`config.mk`:
```
export PLATFORM = ihp-sg13g2
export DESIGN_NAME = interrupt_sequencer
export DESIGN_NICKNAME = d
export VERILOG_FILES = /design/src/rtl/common_types.sv /design/src/rtl/nmi_edge_detect.sv /design/src/rtl/interrupt_sequencer.sv
export SDC_FILE = /design/constraint.sdc
export NUM_CORES = 1
export LEC_CHECK = 0
export BUFFER_PORTS_ARGS = -buffer_cell sg13g2_buf_4
export CAP_MARGIN = 20
export CORE_MARGIN = 20
export CORE_UTILIZATION = 25
export DETAILED_ROUTE_END_ITERATION = 8
export GPL_ROUTABILITY_DRIVEN = 0
export PLACE_DENSITY = 0.48
export REMOVE_ABC_BUFFERS = 1
export SETUP_SLACK_MARGIN = 0.3
export SYNTH_ARGS = -nofsm -noshare
export SYNTH_HDL_FRONTEND = slang
export SYNTH_SLANG_ARGS = --single-unit
export TNS_END_PERCENT = 1
```
`constraint.sdc`:
```
create_clock -name clk -period 1.05 [get_ports clk]
set_input_delay 0 -clock clk [delete_from_list [all_inputs] [get_ports clk]]
set_output_delay 0 -clock clk [all_outputs]
set_load 0.05 [all_outputs]
```
`src/rtl/common_types.sv`:
```
// Shared 6502 core types and constants: data/address widths, memory
// direction, interrupt-sequencer states and the fixed vector addresses.
package common_types;

    typedef logic [7:0]  data_t;
    typedef logic [15:0] addr_t;

    typedef enum logic {
        MwRead  = 1'b0,
        MwWrite = 1'b1
    } mw_t;

    typedef enum logic [2:0] {
        StReset,
        StIdle,
        StPushPch,
        StPushPcl,
        StPushP,
        StVecLo,
        StVecHi,
        StLoad
    } irq_state_t;

    localparam addr_t VEC_NMI    = 16'hFFFA;
    localparam addr_t VEC_RES    = 16'hFFFC;
    localparam addr_t VEC_IRQ    = 16'hFFFE;
    localparam data_t STACK_PAGE = 8'h01;

    localparam int unsigned P_B = 4;
    localparam int unsigned P_U = 5;

    // Status byte as stored on the stack: U always set, B marks a BRK entry.
    function automatic data_t push_status(data_t p, logic is_brk);
        data_t r;
        r      = p;
        r[P_U] = 1'b1;
        r[P_B] = is_brk;
        return r;
    endfunction

endpackage

```
`src/rtl/nmi_edge_detect.sv`:
```
// Latches a falling edge on nmi_n into a pending flag that holds until
// the sequencer commits to the NMI vector.
module nmi_edge_detect (
    input  logic clk,
    input  logic rst_n,
    input  logic nmi_n,
    input  logic clr,
    output logic pend
);

    logic prev_q, prev_d;
    logic pend_q, pend_d;

    always_comb begin
        prev_d = nmi_n;
        pend_d = pend_q;
        if (clr) begin
            pend_d = 1'b0;
        end
        // A fresh edge wins over a same-cycle clear so it is never lost.
        if (prev_q && !nmi_n) begin
            pend_d = 1'b1;
        end
    end

    always_ff @(posedge clk or negedge rst_n) begin
        if (!rst_n) begin
            prev_q <= 1'b1;
            pend_q <= 1'b0;
        end else begin
            prev_q <= prev_d;
            pend_q <= pend_d;
        end
    end

    assign pend = pend_q;

endmodule

```
`src/rtl/interrupt_sequencer.sv`:
```
// Runs the 6502 reset/NMI/IRQ/BRK entry: three stack pushes, a two-byte
// vector fetch and the PC reload with I set. Owns the memory port while req=1.
module interrupt_sequencer
    import common_types::*;
(
    input  logic  clk,
    input  logic  rst_n,
    input  logic  nmi_n,
    input  logic  irq_n,
    input  logic  i_flag,
    input  logic  inst_boundary,
    input  logic  brk,
    input  addr_t pc,
    input  data_t p,
    input  data_t sp,
    input  data_t din,
    output logic  req,
    output addr_t addr,
    output data_t dout,
    output mw_t   mw,
    output logic  sp_dec,
    output logic  pc_load,
    output addr_t pc_new,
    output logic  set_i
);

    irq_state_t state_q, state_d;
    logic       is_reset_q, is_reset_d;
    logic       is_brk_q, is_brk_d;
    addr_t      pc_save_q, pc_save_d;
    addr_t      vec_q, vec_d;
    data_t      lo_q, lo_d;

    logic nmi_pend;
    logic nmi_clr;
    logic irq_take;

    nmi_edge_detect u_nmi_edge_detect (
        .clk   (clk),
        .rst_n (rst_n),
        .nmi_n (nmi_n),
        .clr   (nmi_clr),
        .pend  (nmi_pend)
    );

    assign irq_take = inst_boundary && !irq_n && !i_flag;

    always_comb begin
        state_d    = state_q;
        is_reset_d = is_reset_q;
        is_brk_d   = is_brk_q;
        pc_save_d  = pc_save_q;
        vec_d      = vec_q;
        lo_d       = lo_q;
        nmi_clr    = 1'b0;

        unique case (state_q)
            StReset: begin
                state_d    = StPushPch;
                is_reset_d = 1'b1;
                is_brk_d   = 1'b0;
            end
            StIdle: begin
                // NMI > BRK > IRQ when several are present in the same cycle.
                if (inst_boundary && nmi_pend) begin
                    state_d    = StPushPch;
                    is_reset_d = 1'b0;
                    is_brk_d   = 1'b0;
                    pc_save_d  = pc;
                end else if (brk) begin
                    state_d    = StPushPch;
                    is_reset_d = 1'b0;
                    is_brk_d   = 1'b1;
                    pc_save_d  = pc;
                end else if (irq_take) begin
                    state_d    = StPushPch;
                    is_reset_d = 1'b0;
                    is_brk_d   = 1'b0;
                    pc_save_d  = pc;
                end
            end
            StPushPch: state_d = StPushPcl;
            StPushPcl: state_d = StPushP;
            StPushP: begin
                // Late vector choice lets an NMI hijack a BRK/IRQ already pushing.
                state_d = StVecLo;
                if (is_reset_q) begin
                    vec_d = VEC_RES;
                end else if (nmi_pend) begin
                    vec_d   = VEC_NMI;
                    nmi_clr = 1'b1;
                end else begin
                    vec_d = VEC_IRQ;
                end
            end
            StVecLo: state_d = StVecHi;
            StVecHi: begin
                state_d = StLoad;
                lo_d    = din;
            end
            StLoad:  state_d = StIdle;
            default: state_d = StReset;
        endcase
    end

    always_comb begin
        req     = 1'b0;
        addr    = '0;
        dout    = '0;
        mw      = MwRead;
        sp_dec  = 1'b0;
        pc_load = 1'b0;
        pc_new  = '0;
        set_i   = 1'b0;

        unique case (state_q)
            StReset: req = 1'b1;
            StPushPch, StPushPcl, StPushP: begin
                req    = 1'b1;
                addr   = {STACK_PAGE, sp};
                sp_dec = 1'b1;
                // Reset walks the stack pointer with dummy reads only.
                if (!is_reset_q) begin
                    mw = MwWrite;
                    if (state_q == StPushPch) begin
                        dout = pc_save_q[15:8];
                    end else if (state_q == StPushPcl) begin
                        dout = pc_save_q[7:0];
                    end else begin
                        dout = push_status(p, is_brk_q);
                    end
                end
            end
            StVecLo: begin
                req  = 1'b1;
                addr = vec_q;
            end
            StVecHi: begin
                req  = 1'b1;
                addr = vec_q + 16'd1;
            end
            StLoad: begin
                pc_load = 1'b1;
                set_i   = 1'b1;
                pc_new  = {din, lo_q};
            end
            default: ;
        endcase
    end

    always_ff @(posedge clk or negedge rst_n) begin
        if (!rst_n) begin
            state_q    <= StReset;
            is_reset_q <= 1'b1;
            is_brk_q   <= 1'b0;
            pc_save_q  <= '0;
            vec_q      <= '0;
            lo_q       <= '0;
        end else begin
            state_q    <= state_d;
            is_reset_q <= is_reset_d;
            is_brk_q   <= is_brk_d;
            pc_save_q  <= pc_save_d;
            vec_q      <= vec_d;
            lo_q       <= lo_d;
        end
    end

endmodule

```
==> results of run 1 <==
==> synthesized netlist by cell type, drive strengths merged <==
cell type,n
nand2b,4
nor3,7
a21oi,8
nand3,3
buf,17
nand2,12
and3,1
or2,2
nor2b,5
xnor2,1
xor2,1
a21o,9
and2,17
a22oi,2
o21ai,4
nor2,20
dfrbpq,34
inv,6
mux2,34
==> worst register-to-register path: cells and delay by family, from the launching register on <==
| family | cells | stage delay, ns |
|---|---|---|
| compound gates | 1 | 0.13 |
| simple gates | 3 | 0.35 |
| flops | 1 | 0.22 |
| buf+inv | 2 | 0.23 |
==> routing by layer <==
metal,global-route usage (%),vias to the layer above
Metal1,-,943
Metal2,12.4,713
Metal3,7.49,12
Metal4,0,0
Metal5,0,-
==> cells by family (layout without fill, tap and decap cells) <==
| kind of cell | count (synthesis) | count (layout) |
|---|---|---|
| buffers and inverters | 23 | 172 |
| xor gates and xnor gates | 2 | 2 |
| and+or+nand+nor | 71 | 71 |
| AOI/OAI and AO/OA | 23 | 23 |
| muxes | 34 | 34 |
| DFF | 34 | 34 |
==> report_power, final <==
part / internal (uW) / total, uW / switching [uW]
combinational: 3000 / 5920 / 2920
clock: 331 / 650 / 319
sequential: 2600 / 2860 / 256
total: 5930 / 9430 / 3490
==> through the flow <==
stage	total power (uW)	utilization [%]	setup WS, ns	area [sq um]
floorplan	5500	-	-1.05	3210
finish	9430	45.2	-0.0486	5950
global placement	7550	35.7	0.0561	4700
global route	9870	45.2	-0.128	5950
detailed placement	7560	35.7	0.0243	4700
CTS	9350	44.7	-0.0513	5890
==> what timing repair did <==
item                       4_1_cts  5_1_grt
hold buffers                    27        0
gates resized for setup         67        8
setup endpoints to repair       77       77
hold endpoints to repair        29        0
pin swaps                       22        4
setup buffers                   10        0
==> final timing paths <==
check | to | slack [ns] | start | cells after the start
worst min register to register | u_nmi_edge_detect.pend$_DFFE_PN0P_ | 0.30 | u_nmi_edge_detect.prev_q$_DFF_PN1_ | 2
worst max-delay path | addr[4] | -0.05 | state_q[2]$_DFFE_PN0P_ | 5
worst min-delay path | is_brk_q$_DFFE_PN0P_ | 0.04 | inst_boundary | 4
worst max register to register | u_nmi_edge_detect.pend$_DFFE_PN0P_ | 0.01 | state_q[2]$_DFFE_PN0P_ | 6
max in group asynchronous | pc_save_q[12]$_DFFE_PN0P_ | 0.39 | rst_n | 3
min in group asynchronous | state_q[2]$_DFFE_PN0P_ | 0.36 | rst_n | 2
==> state kept, by name, summed over array words and instances, names as in the netlist <==
| name | flops |
|---|---|
| pc_save_q | 16 |
| vec_q | 3 |
| u_nmi_edge_detect.prev_q | 1 |
| u_nmi_edge_detect.pend | 1 |
| lo_q | 8 |
| is_brk_q | 1 |
| state_q | 3 |
| is_reset_q | 1 |
==> cell type report <==
type | instances | area, sq um
Fill cell | 788 | 7220
Clock inverter | 6 | 32.7
Multi-Input combinational cell | 130 | 1570
Inverter | 6 | 36.3
Sequential cell | 34 | 1670
Timing Repair Buffer | 151 | 2510
Clock buffer | 9 | 131
==> results.txt, run 1 <==
The most common library cell in the layout ignoring fill and taps is sg13g2_buf_4. The number of flip-flops and latches in the synthesized netlist came out at 34. The longest clock path from root to sink contains 2 buffers. The largest net degree at the start of global routing came out at 9. The total leakage power came out at 0.514 uW. The setup total negative slack is -0.595 ns. Max-cap violations in this run came to 0.

Summed over all instances, the cell type with the most area after synthesis is sg13g2_dfrbpq_1. The number of nets still failing antenna checks after routing came out at 0. The placeable core area came out at 0.0132 sq mm. The post-route DRC violation count came out at 0. Summed over all nets, the half-perimeter wirelength after detailed placement is 6.64 mm. The clock transition at the registers of the reported paths came out at 0.04 ns. The cell at the root of the clock tree is sg13g2_buf_4. A synthesized cell averages 18.2 sq um. The clock reaches the later pin of the worst-skew pair after 0.23 ns. Dividing the detail-routed via count by the number of cells gives 4.96. The critical-path maximum fanout came out at 8. The number of buffers and inverters on the critical path came out at 2.

The aggregate routed wire length came out at 8.70 mm. The area enclosed by the die boundary came out at 0.0246 sq mm. Hold is met by 0.0411 ns.

The xor and xnor area share after synthesis came out at 0.853%. The final clock period utilization by the worst path is 105%. The required time of the worst setup path is 1.05 ns. The number of endpoints with negative hold slack in the final report came out at 0. The via count of the first global-routing pass is 1816. The number of antenna diodes in the final layout is 0. Leaving out fill and tap cells, the most frequent cells in the layout are 69 x sg13g2_buf_4, 37 x sg13g2_buf_8, 34 x sg13g2_mux2_1, 31 x sg13g2_dfrbpq_1, 27 x sg13g2_dlygate4sd3_1.

The total of warnings raised by yosys is 1. The max-slew violation count is 0. The worst setup path is captured at an output port. The area added between synthesis and finish is 74.9%. The largest individual stage delay along the critical path comes from the cell sg13g2_dfrbpq_2. The number of cells produced by synthesis is 187. The final reports fail on negative setup slack. After detailed routing, the Metal3 layer carries 3.52 mm of wire. At the pin with the least slew margin, the transition time is 0.237 ns.

The deepest level of the CTS H-tree came out at 3. The worst setup margin came out at -0.0486 ns. The worst setup path is launched from a flop. The count of final setup violators is 17. The number of antenna violations at the first check in global routing is 0.

The floorplan die height is 157 microns. The signal on the critical path passes through nor2b_2 -> mux2_1 -> buf_2 -> a21o_1 -> buf_4. The synthesized-area fraction occupied by ao, oa, aoi and oai cells came out at 7.19%. In this run, distinct cell masters in the synthesized netlist total 26. The worst-case IR drop observed on VDD is 16.7 mV.

The I/O pin total came out at 92. The mux cell area share after synthesis is 18.1%. After synthesis, the largest area contributor takes up 48.9% of total cell area. In this design, the largest share of critical-path delay is due to buffers and inverters. The type of the most critical hold path is in -> reg. The total of buffers placed on input and output ports came out at 89. The run finished, with violations left.

The share of layout cells above drive strength 1 is 42.0%. The total number of clock tree sinks came out at 34. The detailed router put a total of 5.12 mm of wire on Metal2. Based on the critical path, the design can be clocked at up to 910 MHz. The number of tap cells inserted came out at 0. The overall die width came out at 157 microns.

The total iterations of the first detailed-routing run is 4. After Yosys synthesis, and, or, nand and nor cells account for 18.1% of the synthesized area. The remaining global-route overflow came out at 0. The total power density per cell area is 1580 mW/mm^2. Measured against its own limit, the worst slew margin works out to 90.5%. The overall global routing resource usage is 4.83%. For this block, the via count after detailed routing is 1668.

The number of nets in the final layout is 379. Signal routing reaches up to Metal4. The count of non-filler cells in the finished layout is 336. After synthesis, the largest family of logic cells by area is simple AND/OR/NAND/NOR gates. Data on the critical path arrives at its endpoint at 1.10 ns.

The max-fanout violation count came to 0. TritonCTS built the clock tree. TritonCTS created 9 clock buffers.

Summed over all nets, wire length on Metal4 after detailed routing comes to 66 microns. The classification of the worst setup path is reg -> out. The first global-routing pass estimated 12.7 mm of wire. The minimum period implied by the final worst setup slack came out at 1.10 ns.

Setup repair after global routing could not meet its margin everywhere. The initial core utilization is 25.8%. The longest individual stage delay on the worst path is 0.22 ns. In this run, placement finished with an instance count of 284. The post-synth design cell area came out at 0.00340 sq mm. The final routed wire length divided by cell count is 25.9 microns.

After synthesis, the cell types taking the most area are sg13g2_dfrbpq_1 49%, sg13g2_mux2_1 18%, sg13g2_and2_1 4.5%. The detailed router finished its first iteration with 45 violations. Clock skew on the completed layout was measured at 0.00494 ns. The row count is 30. The share of the yosys chip area belonging to registers is 48.9%.
(Power assumes the default switching activity.)
==> run 2, diff against run 1 <==
--- a/config.mk
+++ b/config.mk
@@ -11,6 +11,7 @@
 export CORE_UTILIZATION = 25
 export DETAILED_ROUTE_END_ITERATION = 8
 export GPL_ROUTABILITY_DRIVEN = 0
+export MAX_ROUTING_LAYER = Metal4
 export PLACE_DENSITY = 0.48
 export REMOVE_ABC_BUFFERS = 1
 export SETUP_SLACK_MARGIN = 0.3
==> results.txt, run 2 (synthesis gave the netlist of run 1 again) <==
The largest registers in the layout are pc_save_q: 16 flops, lo_q: 8 flops. The starting DRC count in detailed routing came out at 50. The initialized floorplan defines 30 standard-cell rows. After clock tree synthesis, the clock-pin slew on the worst setup and hold paths is 0.04 ns. The proportion of power drawn by combinational gates came out at 62.8%. The longest individual stage delay on the worst path came out at 0.22 ns. The initial core utilization is 25.8%. The die is 157 microns tall. The core region is 0.0132 sq mm. The top register by number of flip-flops is pc_save_q. The antenna diode count came out at 0. The root buffer cell chosen for the clock tree is sg13g2_buf_4. On the critical path the largest part of the delay comes from buffers and inverters.

Traced cell by cell, the critical path runs through nor2b_2 -> mux2_1 -> buf_2 -> a21o_1 -> buf_4. Dividing total power by cell area gives a power density of 1580 mW/mm^2. The max-slew violation count came out at 0. The checks that failed: negative setup slack. The total clock buffers created by CTS is 9. STA classifies the critical path endpoint as an output port.

The worst clock skew on the final layout is 0.00515 ns. The fraction of power spent switching nets came out at 37.1%. Setup repair after global routing could not meet its margin everywhere. The post-route DRC violation count is 0. The area enclosed by the die boundary is 0.0246 sq mm. The critical path is of the reg -> out type. The internal power is 5930 uW.

After detailed placement, the total cell area comes to 0.00470 sq mm. The total iterations of the first detailed-routing run is 4. In this run the horizontal extent of the chip is 157 microns. The count of final setup violators is 18. The worst setup path is launched from a flop.

92 I/O pins were placed. The overall power consumption is 9440 uW. Setup total negative slack on the finished layout was measured at -0.530 ns. The register with the most flip-flops in the layout has 16 of them. The post-detailed-route via-to-cell ratio is 4.97. Summed over all cells, the static leakage comes to 0.514 uW.

The aggregate routed wire length is 8.73 mm. The critical path contains buffers and inverters numbering 2 combined. The clock network latency to the later pin of the worst-skew pair is 0.23 ns. The endpoint arrival time on the critical path is 1.09 ns.

For the pin with the worst max-slew slack, the measured transition is 0.231 ns. The overall global routing resource usage is 6.70%. The share of layout cells above drive strength 1 came out at 41.5%. The final design utilization came out at 45.2%. The net switching power figure came out at 3500 uW. Summing over every cut layer, the via total after detailed routing is 1674. The max-slew headroom at the worst pin is 90.8%. The final clock period utilization by the worst path came out at 104%. The smallest clock period supported by the final layout is computed as 1.09 ns.

The cell with the largest stage delay on the worst path is sg13g2_dfrbpq_2. The required time of the worst setup path is 1.05 ns. The area added between synthesis and finish is 75.0%. The number of nets in the final layout came out at 380. The number of tap cells inserted came out at 0. Along the worst path, the maximum fanout reaches 8. The via count of the first global-routing pass came out at 1839. The count of filler cells inserted in the layout came out at 789. The placed wire-length estimate after detailed placement is 6.64 mm. Once detail routing completed, the nets flagged for antenna violations numbered 0. The largest vdd supply drop came out at 9.30 mV. The wire length of the first global-routing pass is 12.7 mm. The number of endpoints with negative hold slack in the final report is 0.

The part of the total power dissipated in the clock network is 6.9%. The run finished, with violations left. The final routed wire length divided by cell count is 25.9 microns. Per report_power, the sequential group accounts for 30.3% of the total. The tool flagged a number of max-cap violations equal to 0. Leaving out fill and tap cells, the most frequent cell in the layout is sg13g2_buf_4. The deepest level of the CTS H-tree is 3. The clock tree buffer depth is 2. The placed cell count came out at 284. The number of antenna violations at the first check in global routing is 0. In the layout the commonest cells are 69 x sg13g2_buf_4, 37 x sg13g2_buf_8, 34 x sg13g2_mux2_1, 31 x sg13g2_dfrbpq_1, 27 x sg13g2_dlygate4sd3_1.

The count of non-filler cells in the finished layout is 337. Based on the critical path, the design can be clocked at up to 915 MHz. The total number of clock tree sinks came out at 34.

The CTS tree is done. The post-route standard cell area excluding fillers came out at 0.00596 sq mm. The total of buffers placed on input and output ports came out at 89.

The max-fanout violation count is 0. The type of the most critical hold path is in -> reg. The worst setup margin is -0.0428 ns. Entering global routing, the biggest net connects 9 pins. The remaining global-route overflow came out at 0.
run 2: cell types whose count changed in the layout (fill, tap and decap cells not counted), sizes merged:
cell and change:
buf +1
run 2: power groups by stage:
stage	clock [uW]	sequential [uW]	combinational [uW]
global route	727	2910	6240
finish	651	2860	5930
detailed placement	0	2880	4680
global placement	0	2870	4680
CTS	675	2860	5810
floorplan	0	2840	2660
run 2: worst register-to-register path: stages (launching register included):
cell,delay (ns)
sg13g2_dfrbpq_2,0.22
sg13g2_nor2b_2,0.13
sg13g2_buf_1,0.10
sg13g2_nor2b_2,0.13
sg13g2_buf_2,0.12
sg13g2_nand2_1,0.08
sg13g2_a21o_1,0.13
run 2: worst paths after layout:
path | to | slack [ns] | from | cells after the start
worst max-delay path | addr[4] | -0.04 | state_q[2]$_DFFE_PN0P_ | 5
worst min-delay path | is_brk_q$_DFFE_PN0P_ | 0.04 | inst_boundary | 4
worst max register to register | u_nmi_edge_detect.pend$_DFFE_PN0P_ | 0.03 | state_q[2]$_DFFE_PN0P_ | 6
worst min register to register | u_nmi_edge_detect.pend$_DFFE_PN0P_ | 0.30 | u_nmi_edge_detect.prev_q$_DFF_PN1_ | 2
max in group asynchronous | pc_save_q[8]$_DFFE_PN0P_ | 0.40 | rst_n | 3
min in group asynchronous | state_q[2]$_DFFE_PN0P_ | 0.36 | rst_n | 2
run 2: cell type report:
type | count | area [sq um] | area share (%)
clock buffer | 9 | 131 | 2.19
inverter | 6 | 36.3 | 0.609
sequential | 34 | 1670 | 28.1
multi-input combinational | 130 | 1570 | 26.3
timing repair buffer | 152 | 2520 | 42.2
clock inverter | 6 | 32.7 | 0.548
run 2: layer usage:
metal | vias up | routed length, microns | GRT usage [%]
Metal4 | 0 | 26 | 0
Metal3 | 6 | 3520 | 7.54
Metal5 | - | 0 | -
Metal1 | 946 | - | -
Metal2 | 722 | 5180 | 12.3
run 2: per-stage QoR:
stage	setup WS [ns]	hold slack (ns)
floorplan	-1.05	0.0508
global placement	0.0561	0.128
detailed placement	0.0243	0.127
CTS	-0.0513	0.0364
global route	-0.123	0.0453
finish	-0.0428	0.0388
run 2: what timing repair did:
item	in CTS	in global routing
pin swaps	22	4
hold buffers	27	0
setup buffers	10	1
endpoints found under the setup margin	77	77
hold endpoints to repair	29	0
resized for setup	67	7
